<file path="src/rtl/dtc_feature_packer.sv">
// rtl/dtc_feature_packer.sv - serial feature packer and class capture for a decision-tree classifier (optional parity beat: DTC_PARITY_EN)
module dtc_feature_packer #(
   parameter int NFEAT = 12,
   parameter int CLS_W = 3,
   parameter int CNT_W = 16
) (
   input  logic             clk,
   input  logic             rst,
   input  logic             feat_bit,
   input  logic             feat_valid,
   output logic             feat_ready,
   output logic [NFEAT-1:0] vec_out,
   input  logic [CLS_W-1:0] class_in,
   output logic [CLS_W-1:0] class_out,
   output logic             class_valid,
   input  logic             class_ready,
   output logic [CNT_W-1:0] vec_cnt,
   output logic             err
);

   localparam int BC_W = $clog2(NFEAT);
   localparam logic [BC_W-1:0] LAST_BIT = BC_W'(NFEAT - 1);

`ifdef DTC_PARITY_EN
   typedef enum logic [1:0] {COLLECT, EVAL, PRESENT, PARITY} state_t;
`else
   typedef enum logic [1:0] {COLLECT, EVAL, PRESENT} state_t;
`endif

   state_t           state_q, state_d;
   logic [BC_W-1:0]  bitcnt_q, bitcnt_d;
   logic [NFEAT-1:0] shreg_q, shreg_d;
   logic [NFEAT-1:0] vec_q, vec_d;
   logic [CLS_W-1:0] class_q, class_d;
   logic             cvalid_q, cvalid_d;
   logic [CNT_W-1:0] cnt_q, cnt_d;
   logic             err_q, err_d;

   // State register and datapath registers; reset discards any partial vector or pending class
   always_ff @(posedge clk) begin
      if (rst) begin
         state_q  <= COLLECT;
         bitcnt_q <= '0;
         shreg_q  <= '0;
         vec_q    <= '0;
         class_q  <= '0;
         cvalid_q <= 1'b0;
         cnt_q    <= '0;
         err_q    <= 1'b0;
      end else begin
         state_q  <= state_d;
         bitcnt_q <= bitcnt_d;
         shreg_q  <= shreg_d;
         vec_q    <= vec_d;
         class_q  <= class_d;
         cvalid_q <= cvalid_d;
         cnt_q    <= cnt_d;
         err_q    <= err_d;
      end
   end

   // Next-state and handshake logic; vec_out only moves when a complete (and checked) vector is handed off
   always_comb begin
      state_d    = state_q;
      bitcnt_d   = bitcnt_q;
      shreg_d    = shreg_q;
      vec_d      = vec_q;
      class_d    = class_q;
      cvalid_d   = cvalid_q;
      cnt_d      = cnt_q;
      err_d      = 1'b0;
      feat_ready = 1'b0;
      case (state_q)
         COLLECT: begin
            feat_ready = 1'b1;
            if (feat_valid) begin
               shreg_d[bitcnt_q] = feat_bit;
               if (bitcnt_q == LAST_BIT) begin
                  bitcnt_d = '0;
`ifdef DTC_PARITY_EN
                  state_d  = PARITY;
`else
                  vec_d    = shreg_d;
                  state_d  = EVAL;
`endif
               end else begin
                  bitcnt_d = bitcnt_q + BC_W'(1);
               end
            end
         end
`ifdef DTC_PARITY_EN
         PARITY: begin
            feat_ready = 1'b1;
            if (feat_valid) begin
               // Even parity: the parity bit equals the XOR of the data bits
               if (feat_bit == ^shreg_q) begin
                  vec_d   = shreg_q;
                  state_d = EVAL;
               end else begin
                  err_d   = 1'b1;
                  state_d = COLLECT;
               end
            end
         end
`endif
         EVAL: begin
            class_d  = class_in;
            cvalid_d = 1'b1;
            state_d  = PRESENT;
         end
         PRESENT: begin
            if (class_ready) begin
               cvalid_d = 1'b0;
               cnt_d    = cnt_q + CNT_W'(1);
               state_d  = COLLECT;
            end
         end
         default: state_d = COLLECT;
      endcase
   end

   assign vec_out     = vec_q;
   assign class_out   = class_q;
   assign class_valid = cvalid_q;
   assign vec_cnt     = cnt_q;
   assign err         = err_q;

endmodule

</file>
<file path="config.mk">
export PLATFORM = ihp-sg13g2
export DESIGN_NAME = dtc_feature_packer
export DESIGN_NICKNAME = d
export VERILOG_FILES = /design/src/rtl/dtc_feature_packer.sv
export SDC_FILE = /design/constraint.sdc
export NUM_CORES = 1
export LEC_CHECK = 0
export ABC_AREA = 0
export BUFFER_PORTS_ARGS = -buffer_cell sg13g2_buf_2
export CAP_MARGIN = 20
export CORE_UTILIZATION = 45
export DETAILED_ROUTE_END_ITERATION = 12
export PLACE_DENSITY = 0.65
export SLEW_MARGIN = 10
export SYNTH_ARGS = -nofsm -noshare
export SYNTH_HDL_FRONTEND = slang
export SYNTH_SLANG_ARGS = --single-unit
</file>
<file path="constraint.sdc">
create_clock -name clk -period 1.6 [get_ports clk]
set_clock_uncertainty 0.2 [all_clocks]
set_input_delay 0 -clock clk [delete_from_list [all_inputs] [get_ports clk]]
set_output_delay 0 -clock clk [all_outputs]
set_load 0.005 [all_outputs]
</file>
# Yosys cells after proc, flatten, opt, wreduce, memory -nomap -nowiden
# Index checks and enable logic that the tools add are counted.
# totals
wordCells	36
in_bits	8
regBits	50
output_inout_bits	34
# op_classes
n_mux	11
n_reduce_logical	8
addsub	2
order_cmp	2
eq_ne	6
# ops
cell	count
$add A16 B1 Y16 const B	1
$bwmux W12	1
$mux W2	3
$ne A2 B2 Y1 const B	3
$pmux W2 S3	1
$reduce_and A2 Y1	3
$reduce_and A3 Y1	2
$lt A4 B5 Y1 const B	1
$add A4 B1 Y4 const B	1
$demux W1 S4	1
$eq A4 B4 Y1 const B	1
$ge A4 B1 Y1 const B	1
$mux W4	1
$mux W1	3
$eq A2 B1 Y1 const B	1
$eq A2 B2 Y1 const B	1
$logic_not A2 Y1	1
$pmux W1 S2	1
$reduce_bool A2 Y1	1
$logic_and A1 B1 Y1	1

# Longest topological paths before layout
# Gate-level depths: netlist (run 1).
# logic_depth
depth_word	5
mapped_depth	6
mapped_depth_nobuf	5

# Least setup slack after synthesis (run 1)
# Ideal clock, no wire load.
# synth_timing
kind	register to register
start	reg cnt_q[1] (netlist: vec_cnt[1])
end	reg cnt_q[15] (netlist: vec_cnt[15])
arrival_time_ns	0.896
stages_incl_launch_ff	5
t_required_ns	1.278
setup_slack_ns	0.382
setup_ns	0.122
period_less_slack_ns	1.218
n_path_buf	0
cell_sequence	dfrbpq_1 > nand4_1 > or3_2 > nor3_1 > mux2_1
# synth_via
elab_chain_cells	1
# synth_lines
element	line	source
start: declaration	36	logic [CNT_W-1:0] cnt_q, cnt_d;
start signal: assignment	57	cnt_q <= cnt_d;
$add A16 B1 Y16	114	cnt_d = cnt_q + CNT_W'(1);
# Every way passes these cells.
# A chain may end at the register's enable or synchronous reset.

# Worst setup path in the final report (run 1)
# layout_timing
start	reg cnt_q[1] (netlist: vec_cnt[1])
end	reg cnt_q[12] (netlist: vec_cnt[12])
# The elaborated chain is that of the path after synthesis.

==> flow_metrics.tcl, run 1 <==
set metrics [dict create \
    post-route-util 0.566 \
    synth_xor_xnor_area_share 0.0321 \
    grt_antenna_before_repair 0 \
    synthFlopType "dfrbpq_1" \
    viasPerCell 5.09 \
    power_density_nw_per_um2 412 \
    ir_drop_uv 3360 \
    clkPwrFrac 0.215 \
    seq_area_sq_um 2400 \
    grt_pass1_wl_um 12600 \
    drtIter0Drc 71 \
    cp.arrival_ps 1320 \
    path_clk_slew_ps 50 \
    ant_nets 0 \
    synth.avg_cell_area_sq_um 16.3 \
    synthTopCellsByArea "dfrbpq_1, nor3_1, nor2_1, a21oi_1, and3_1" \
    yosys.area_share.simple 0.304 \
    finalHoldViolCount 0 \
    hpwl_um 5830 \
    syn_inst 277 \
    dr_wl_metal3_um 3280 \
    grt_pass1_vias 2148 \
    multi_input_area_sq_um 1900 \
    rr_startpoint "vec_cnt[1]" \
    rrSetupSlack_ps 190 \
    avgRoutedWirePerCell_um 19.1 \
    grt_use_total 0.0607 \
    port_buffers 40 \
    drive_gt1_frac 0.137 \
    diodes 0 \
    ioPinCount 42 \
    synth_mux_area_frac 0.0201 \
    setup_viol 0 \
    cpPeakStageDelay_ps 250 \
    critPathKind "register to register" \
    synth_area_sq_um 4520 \
    critPathRequiredTime_ps 1510 \
    fin_crit_sh 0.881 \
    synth.most_common_cell "dfrbpq_1" \
    min_from "vec_out[11]" \
    synthTopCellsByCount "dfrbpq_1, nor3_1, nor2_1" \
    initial_core_util 0.461 \
    power_switching_uw 350 \
    worst_pin_slew_ps 276 \
    synth_compound_area_frac 0.0642 \
    tritoncts "done" \
    cts_buffers 9 \
    cp-start-kind "register" \
    cp_slowest_cell "or4_1" \
    hp-class "register to register" \
    holdPathStages 2 \
    pwr-share-comb 0.048 \
    synth_cell_types 30 \
    dr.pass1.iters 6 \
    end_kind "register" \
    slew_viol_final 0 \
    maxCapViolations 0 \
    fin_total_pwr_uw 2290 \
    yosysTopAreaCell "dfrbpq_1" \
    switching_share 0.153 \
    h-tree-depth 3 \
    final_nets 398 \
    critPathMaxFanout 8 \
    grt_max_degree 9 \
    critical_path_buf_inv_count 1 \
    coreArea_sq_um 9810 \
    grt_remaining_overflow 0 \
    rr_endpoint "vec_cnt[12]" \
    finalSetupTns_ps 0 \
    max_freq_ghz 0.709 \
    drc 0 \
    nFillCells 568 \
    nWellTaps 0 \
    routed_wl_um 7550 \
    reg2reg_depth 5 \
    cts_hold_buf 8 \
    die_y_um 135 \
    synth_comb_area_leader "simple AND/OR/NAND/NOR gates" \
    period_minus_slack_ps 1410 \
    path_cells "nand4_1 -> or4_1 -> buf_1 -> or3_1 -> a21oi_1" \
    ys_seq_elements 49 \
    die-area_sq_um 18300 \
    clkLatencyLatePin_ps 230 \
    die_x_um 135 \
    status "finished clean" \
    num_rows 26 \
    wl_metal4_um 2 \
    wl_metal2_um 4270 \
    cts-root-buf "buf_4" \
    post-cts-setup-buffers 0 \
    yosys.area.top_type_share 0.531 \
    intPower_uw 1940 \
    rsz0062_at_grt "no" \
    globalplace.congestion 0.474 \
    crit_family "simple AND/OR/NAND/NOR gates" \
    p_seq_frac 0.737 \
    ctsResizeCount 0 \
    route.vias.total 2009 \
    syn_to_final_growth_pct 23.0 \
    min_delay_worst_endpoint "vec_out[11]" \
    clock-sinks 49 \
    cts_max_path_buffers 2 \
    synth_warnings 1 \
    leakagePower_uw 0.284 \
    drv_fanout 0 \
    timing.slew.headroom 0.890 \
    synth-seq-area-share 0.531 \
]
## area by class of cell
| type | count | area share |
|---|---|---|
| clock buffers | 9 | 0.0235 |
| clock inverters | 7 | 0.00686 |
| inverters | 17 | 0.0167 |
| multi-input cells | 196 | 0.342 |
| flip-flops and latches | 49 | 0.432 |
| tie cells | 50 | 0.0653 |
| repair buffers | 67 | 0.114 |
## per-stage QoR
step | std cells | setup WS (ps) | area, sq um | hold slack [ps]
final | 395 | 190 | 5560 | 106
after global routing | 395 | 88.0 | 5560 | 107
after CTS | 395 | 186 | 5560 | 99.1
after detailed placement | 371 | 200 | 5260 | -24.3
after global placement | 371 | 238 | 5260 | -27.0
after floorplan | 325 | 382 | 4870 | -94.2
## kinds of logic after synthesis
| group | Yosys count |
|---|---|
| compound gates | 32 |
| xor+xnor | 10 |
| buf+inv | 30 |
| flops | 49 |
| mux | 5 |
| other cells | 2 |
| simple gates | 149 |
## per-layer routing
metal / share of wire / GRT usage
Metal2: 0.57 / 0.156
Metal3: 0.43 / 0.0938
Metal4: 0.00026 / 0
Metal5: 0 / 0
## power groups by stage
stage,sequential (uW),combinational [uW],clock (uW)
CTS,1690,109,520
floorplan,1710,73.0,0
detailed placement,1710,97.5,0
finish,1690,110,493
global route,1680,126,571
global placement,1710,96.9,0
## sequential cells by signal, summed over array words and instances (netlist names)
signal       count
state_q          2
class_valid      1
vec_out         12
shreg_q         11
vec_cnt         16
class_out        3
bitcnt_q         4
## placed cells by master, fill, tap and decap left out, types with 2 or more instances in the layout
cell type,n
nand2b_1,3
buf_2,41
nor3_1,42
or3_1,4
and3_1,10
nor2b_1,12
buf_4,9
or4_1,2
and2_1,3
dlygate4sd3_1,8
mux2_1,5
nand3_1,3
nand4_1,5
inv_1,24
nor4_1,3
xnor2_1,8
a21oi_1,25
buf_1,18
o21ai_1,7
xor2_1,2
dfrbpq_1,49
nand2_1,15
nor2_1,38
nand3b_1,3
tiehi,49
or3_2,2
## worst max-delay path by stage
stage	from	to	slack [ps]	depth (start not counted)
5_1_grt	vec_cnt[1]	vec_cnt[12]	90	5
2_1_floorplan	vec_cnt[1]	vec_cnt[15]	380	4
4_1_cts	vec_cnt[1]	vec_cnt[12]	190	5
3_3_place_gp	vec_cnt[1]	vec_cnt[12]	240	5
6_report	vec_cnt[1]	vec_cnt[12]	190	5
3_5_place_dp	vec_cnt[1]	vec_cnt[12]	200	5
## worst reg2reg max path: stages, from the launching register on
cell      delay (ps)
dfrbpq_1         230
nand4_1          210
or4_1            250
buf_1            160
or3_1            170
a21oi_1           70
No activity file was read; power rests on OpenSTA's default activity.
==> run 2, diff against run 1 <==
--- a/config.mk
+++ b/config.mk
@@ -10,6 +10,7 @@
 export CAP_MARGIN = 20
 export CORE_UTILIZATION = 45
 export DETAILED_ROUTE_END_ITERATION = 12
+export MAX_ROUTING_LAYER = Metal4
 export PLACE_DENSITY = 0.65
 export SLEW_MARGIN = 10
 export SYNTH_ARGS = -nofsm -noshare
==> run 2 against run 1 <==
Effect of this change:
- wire length decreased by 0.19%
- sequential power hardly changed
- worst setup slack got worse by 2.4 ps
- count of clock-buffer cells in the layout stayed put
- die area unchanged
- sequential share of layout area stayed put
- clock power about the same
- total power up 0.11%
- fmax decreased by 0.17%
- first-iteration DRC count down 18%
- critical path type unchanged
- critical endpoint unchanged
- highest routed layer unchanged
==> flow_metrics.tcl, run 2 (synthesis gave the netlist of run 1 again) <==
set metrics [dict create \
    timing.slew.headroom 0.890 \
    grt_pass1_wl_um 12600 \
    power_density_nw_per_um2 412 \
    drv_fanout 0 \
    setup_viol 0 \
    critPathMaxFanout 8 \
    coreArea_sq_um 9810 \
    route.vias.total 2002 \
    wl_metal4_um 3 \
    cpPeakStageDelay_ps 250 \
    finalHoldViolCount 0 \
    rsz0062_at_grt "no" \
    num_rows 26 \
    grt_remaining_overflow 0 \
    fin_crit_sh 0.883 \
    grt_antenna_before_repair 0 \
    final_nets 398 \
    max_freq_ghz 0.708 \
    drive_gt1_frac 0.137 \
    period_minus_slack_ps 1410 \
    post-cts-setup-buffers 0 \
    hpwl_um 5830 \
    dr_wl_metal3_um 3290 \
    die-area_sq_um 18300 \
    routed_wl_um 7540 \
    holdPathStages 2 \
    tritoncts "done" \
    ant_nets 0 \
    final_cells 395 \
    wl_metal2_um 4250 \
    ioPinCount 42 \
    cp-start-kind "register" \
    nWellTaps 0 \
    clock-sinks 49 \
    cts_max_path_buffers 2 \
    port_buffers 40 \
    die_x_um 135 \
    die_y_um 135 \
    maxCapViolations 0 \
    clkLatencyLatePin_ps 230 \
    slew_viol_final 0 \
    grt_use_total 0.0842 \
    cts-root-buf "buf_4" \
    diodes 0 \
    critPathRequiredTime_ps 1510 \
    finalSetupTns_ps 0 \
    path_clk_slew_ps 50 \
    dr.pass1.iters 6 \
    leakagePower_uw 0.284 \
    syn_to_final_growth_pct 23.0 \
    place_inst 371 \
    status "finished clean" \
    grt_pass1_vias 2157 \
    critPathKind "register to register" \
    grt_max_degree 9 \
    cp_slowest_cell "or4_1" \
    worst_pin_slew_ps 275 \
    ir_drop_uv 3350 \
    globalplace.congestion 0.586 \
    viasPerCell 5.07 \
    largest_reg_flops 16 \
    drtIter0Drc 58 \
    hp-class "register to register" \
    cts_buffers 9 \
    cp.arrival_ps 1320 \
    avgRoutedWirePerCell_um 19.1 \
    initial_core_util 0.461 \
    h-tree-depth 3 \
    drc 0 \
    reg2reg_depth 5 \
    path_cells "nand4_1 -> or4_1 -> buf_1 -> or3_1 -> a21oi_1" \
    final_cell_mix "dfrbpq_1, tiehi, nor3_1, buf_2, nor2_1" \
    end_kind "register" \
]
-- run 2: worst paths after layout --
path / from / end / slack, ps
hold / removal: shreg_q[3] / vec_out[3] / 100
hold reg to reg: shreg_q[3] / vec_out[3] / 100
setup / recovery: vec_cnt[1] / vec_cnt[12] / 190
setup reg to reg: vec_cnt[1] / vec_cnt[12] / 190
-- run 2: where the power goes --
group / switching (uW) / total [uW] / internal [uW]
sequential: 11.1 / 1690 / 1680
clock: 275 / 496 / 221
combinational: 66.5 / 110 / 43.1
-- run 2: area by class of cell --
class	count	area, sq um
Clock buffer	9	131
Clock inverter	7	38.1
Fill cell	568	4250
Inverter	17	92.5
Multi-Input combinational cell	196	1900
Sequential cell	49	2400
Tie cell	50	363
Timing Repair Buffer	67	633
-- run 2: layer usage --
layer   up-vias  GRT usage  part of all wire
Metal5        -          -                 0
Metal4        0          0           0.00040
Metal1     1162          -                 -
Metal2      836      0.156              0.56
Metal3        4     0.0936              0.44
-- run 2: through the flow --
stage	worst slack (ps)	cell area, sq um	hold slack (ps)	total power, uW	utilization
after floorplan	382	4870	-94.2	1780	-
after global placement	238	5260	-27.0	1810	0.536
after detailed placement	200	5260	-24.3	1810	0.536
after CTS	186	5560	99.1	2310	0.566
after global routing	88.0	5560	108	2380	0.566
final	188	5560	102	2290	0.566
-- run 2: worst max-delay path, delay by kind of cell, from the launching register on --
kind                   cells  cell delay (ps)
AO/OA/AOI/OAI              1               70
buffers and inverters      1              160
flip-flops                 1              230
AND/OR/NAND/NOR            3              630
-- run 2: what timing repair did --
item                                   CTS  global route
endpoints found under the hold margin   41             0
gates resized for setup                  0             0
hold buffers                             8             0
==> run 3, diff against run 2 <==
--- a/config.mk
+++ b/config.mk
@@ -8,6 +8,7 @@
 export ABC_AREA = 0
 export BUFFER_PORTS_ARGS = -buffer_cell sg13g2_buf_2
 export CAP_MARGIN = 20
+export CORE_MARGIN = 20
 export CORE_UTILIZATION = 45
 export DETAILED_ROUTE_END_ITERATION = 12
 export MAX_ROUTING_LAYER = Metal4
==> run 3 against run 2 <==
Effect of this change:
- final cell count did not move
- design area fell by 0.16%
- worst setup slack got worse by 47 ps
- largest cell class unchanged
- fmax fell by 3.2%
- clock power fell by 1%
- sequential share of layout area rose by 0.071 points
- critical path type unchanged
- highest routed layer unchanged
==> flow_metrics.tcl, run 3 (synthesis gave the netlist of run 1 again) <==
set metrics [dict create \
    cp-start-kind "register" \
    die-area_sq_um 19700 \
    power_switching_uw 350 \
    switching_share 0.153 \
    fin_crit_sh 0.912 \
    hpwl_um 6110 \
    globalplace.congestion 0.592 \
    end_kind "register" \
    ir_drop_uv 2830 \
    dpl_cell_area_sq_um 5250 \
    tritoncts "done" \
    viasPerCell 5.24 \
    grt_use_total 0.0794 \
    grt_max_degree 9 \
    critPathKind "register to register" \
    status "finished clean" \
    coreArea_sq_um 9430 \
    grt_remaining_overflow 0 \
    avgRoutedWirePerCell_um 20.2 \
    cp.depth 5 \
    max_freq_ghz 0.685 \
    die_y_um 140 \
    die_x_um 140 \
    largest_reg_flops 16 \
    crit_family "simple AND/OR/NAND/NOR gates" \
    cts_buffers 9 \
    drtIter0Drc 136 \
    timing.slew.headroom 0.892 \
    grt_pass1_vias 2153 \
    drive_gt1_frac 0.137 \
    clkPwrFrac 0.214 \
    period_minus_slack_ps 1460 \
    initial_core_util 0.479 \
    num_rows 25 \
    worst_pin_slew_ps 270 \
    cts-root-buf "buf_4" \
    place_inst 370 \
    pwr-share-comb 0.049 \
    route.vias.total 2070 \
    ctsResizeCount 0 \
    leakagePower_uw 0.263 \
    clkLatencyLatePin_ps 230 \
    critical_path_buf_inv_count 1 \
    finalHoldViolCount 0 \
    critPathMaxFanout 8 \
    syn_to_final_growth_pct 22.8 \
    fin_area_sq_um 5550 \
    port_buffers 40 \
    intPower_uw 1940 \
    cts_max_path_buffers 2 \
    final_cell_mix "dfrbpq_1, tiehi, nor3_1, buf_2, nor2_1" \
    dr.pass1.iters 4 \
    clock-sinks 49 \
    final_cells 395 \
    final_nets 398 \
    nWellTaps 0 \
    cpPeakStageDelay_ps 250 \
    power_density_nw_per_um2 413 \
    rsz0062_at_grt "no" \
    maxCapViolations 0 \
    setup_viol 0 \
    ioPinCount 42 \
    cp.arrival_ps 1360 \
    hp-class "input pin to register" \
    routed_wl_um 7980 \
    critPathRequiredTime_ps 1500 \
    path_clk_slew_ps 50 \
    diodes 0 \
    ant_nets 0 \
    grt_antenna_before_repair 0 \
    h-tree-depth 3 \
    reg2reg_depth 5 \
    finalSetupTns_ps 0 \
    path_cells "nand4_1 -> or4_1 -> buf_1 -> or3_1 -> a21oi_1" \
    drc 0 \
    drv_fanout 0 \
    p_seq_frac 0.737 \
    slew_viol_final 0 \
    cp_slowest_cell "or4_1" \
    holdPathStages 3 \
    grt_pass1_wl_um 12700 \
]
==> run 3: final timing paths <==
path	startpoint	to	slack, ps
max	vec_cnt[1]	vec_cnt[9]	140
min	rst	vec_out[5]	80
max reg2reg	vec_cnt[1]	vec_cnt[9]	140
min reg2reg	vec_out[2]	vec_out[2]	100
==> run 3: layout make-up <==
cell class | instances | area [sq um]
Clock buffer | 9 | 131
Clock inverter | 7 | 38.1
Fill cell | 528 | 3890
Inverter | 17 | 92.5
Multi-Input combinational cell | 196 | 1900
Sequential cell | 49 | 2400
Tie cell | 50 | 363
Timing Repair Buffer | 67 | 624
==> run 3: routing by layer <==
metal / vias to the layer above / wire length, um / GRT usage
Metal1: 1160 / - / -
Metal2: 887 / 4340 / 0.144
Metal3: 23 / 3480 / 0.0904
Metal4: 0 / 149 / 0
Metal5: - / 0 / -
==> run 3: per-stage QoR <==
step	total power, uW	setup slack [ps]	hold WS (ps)	utilization
after floorplan	1780	382	-94.2	-
after global placement	1810	216	-34.3	0.557
after detailed placement	1810	177	-34.5	0.557
after CTS	2310	154	83.0	0.587
after global routing	2370	66.2	85.2	0.588
final	2290	141	84.7	0.588
==> run 3: worst reg2reg max path, stage by stage, from the launching register on <==
cell and delay (ps):
dfrbpq_1 240, nand4_1 230, or4_1 250, buf_1 160
or3_1 170, a21oi_1 80
==> run 3: power by group through the flow <==
stage               combinational [uW]  clock [uW]  sequential [uW]
finish                             112         490             1690
global route                       128         555             1690
CTS                                110         515             1690
detailed placement                99.0           0             1710
global placement                  97.6           0             1710
floorplan                         73.0           0             1710
==> run 3: repair_timing <==
action | in CTS | in global routing
endpoints found under the setup margin | 0 | 1
hold buffers | 7 | 0
setup buffers | 0 | 2
endpoints found under the hold margin | 28 | 0
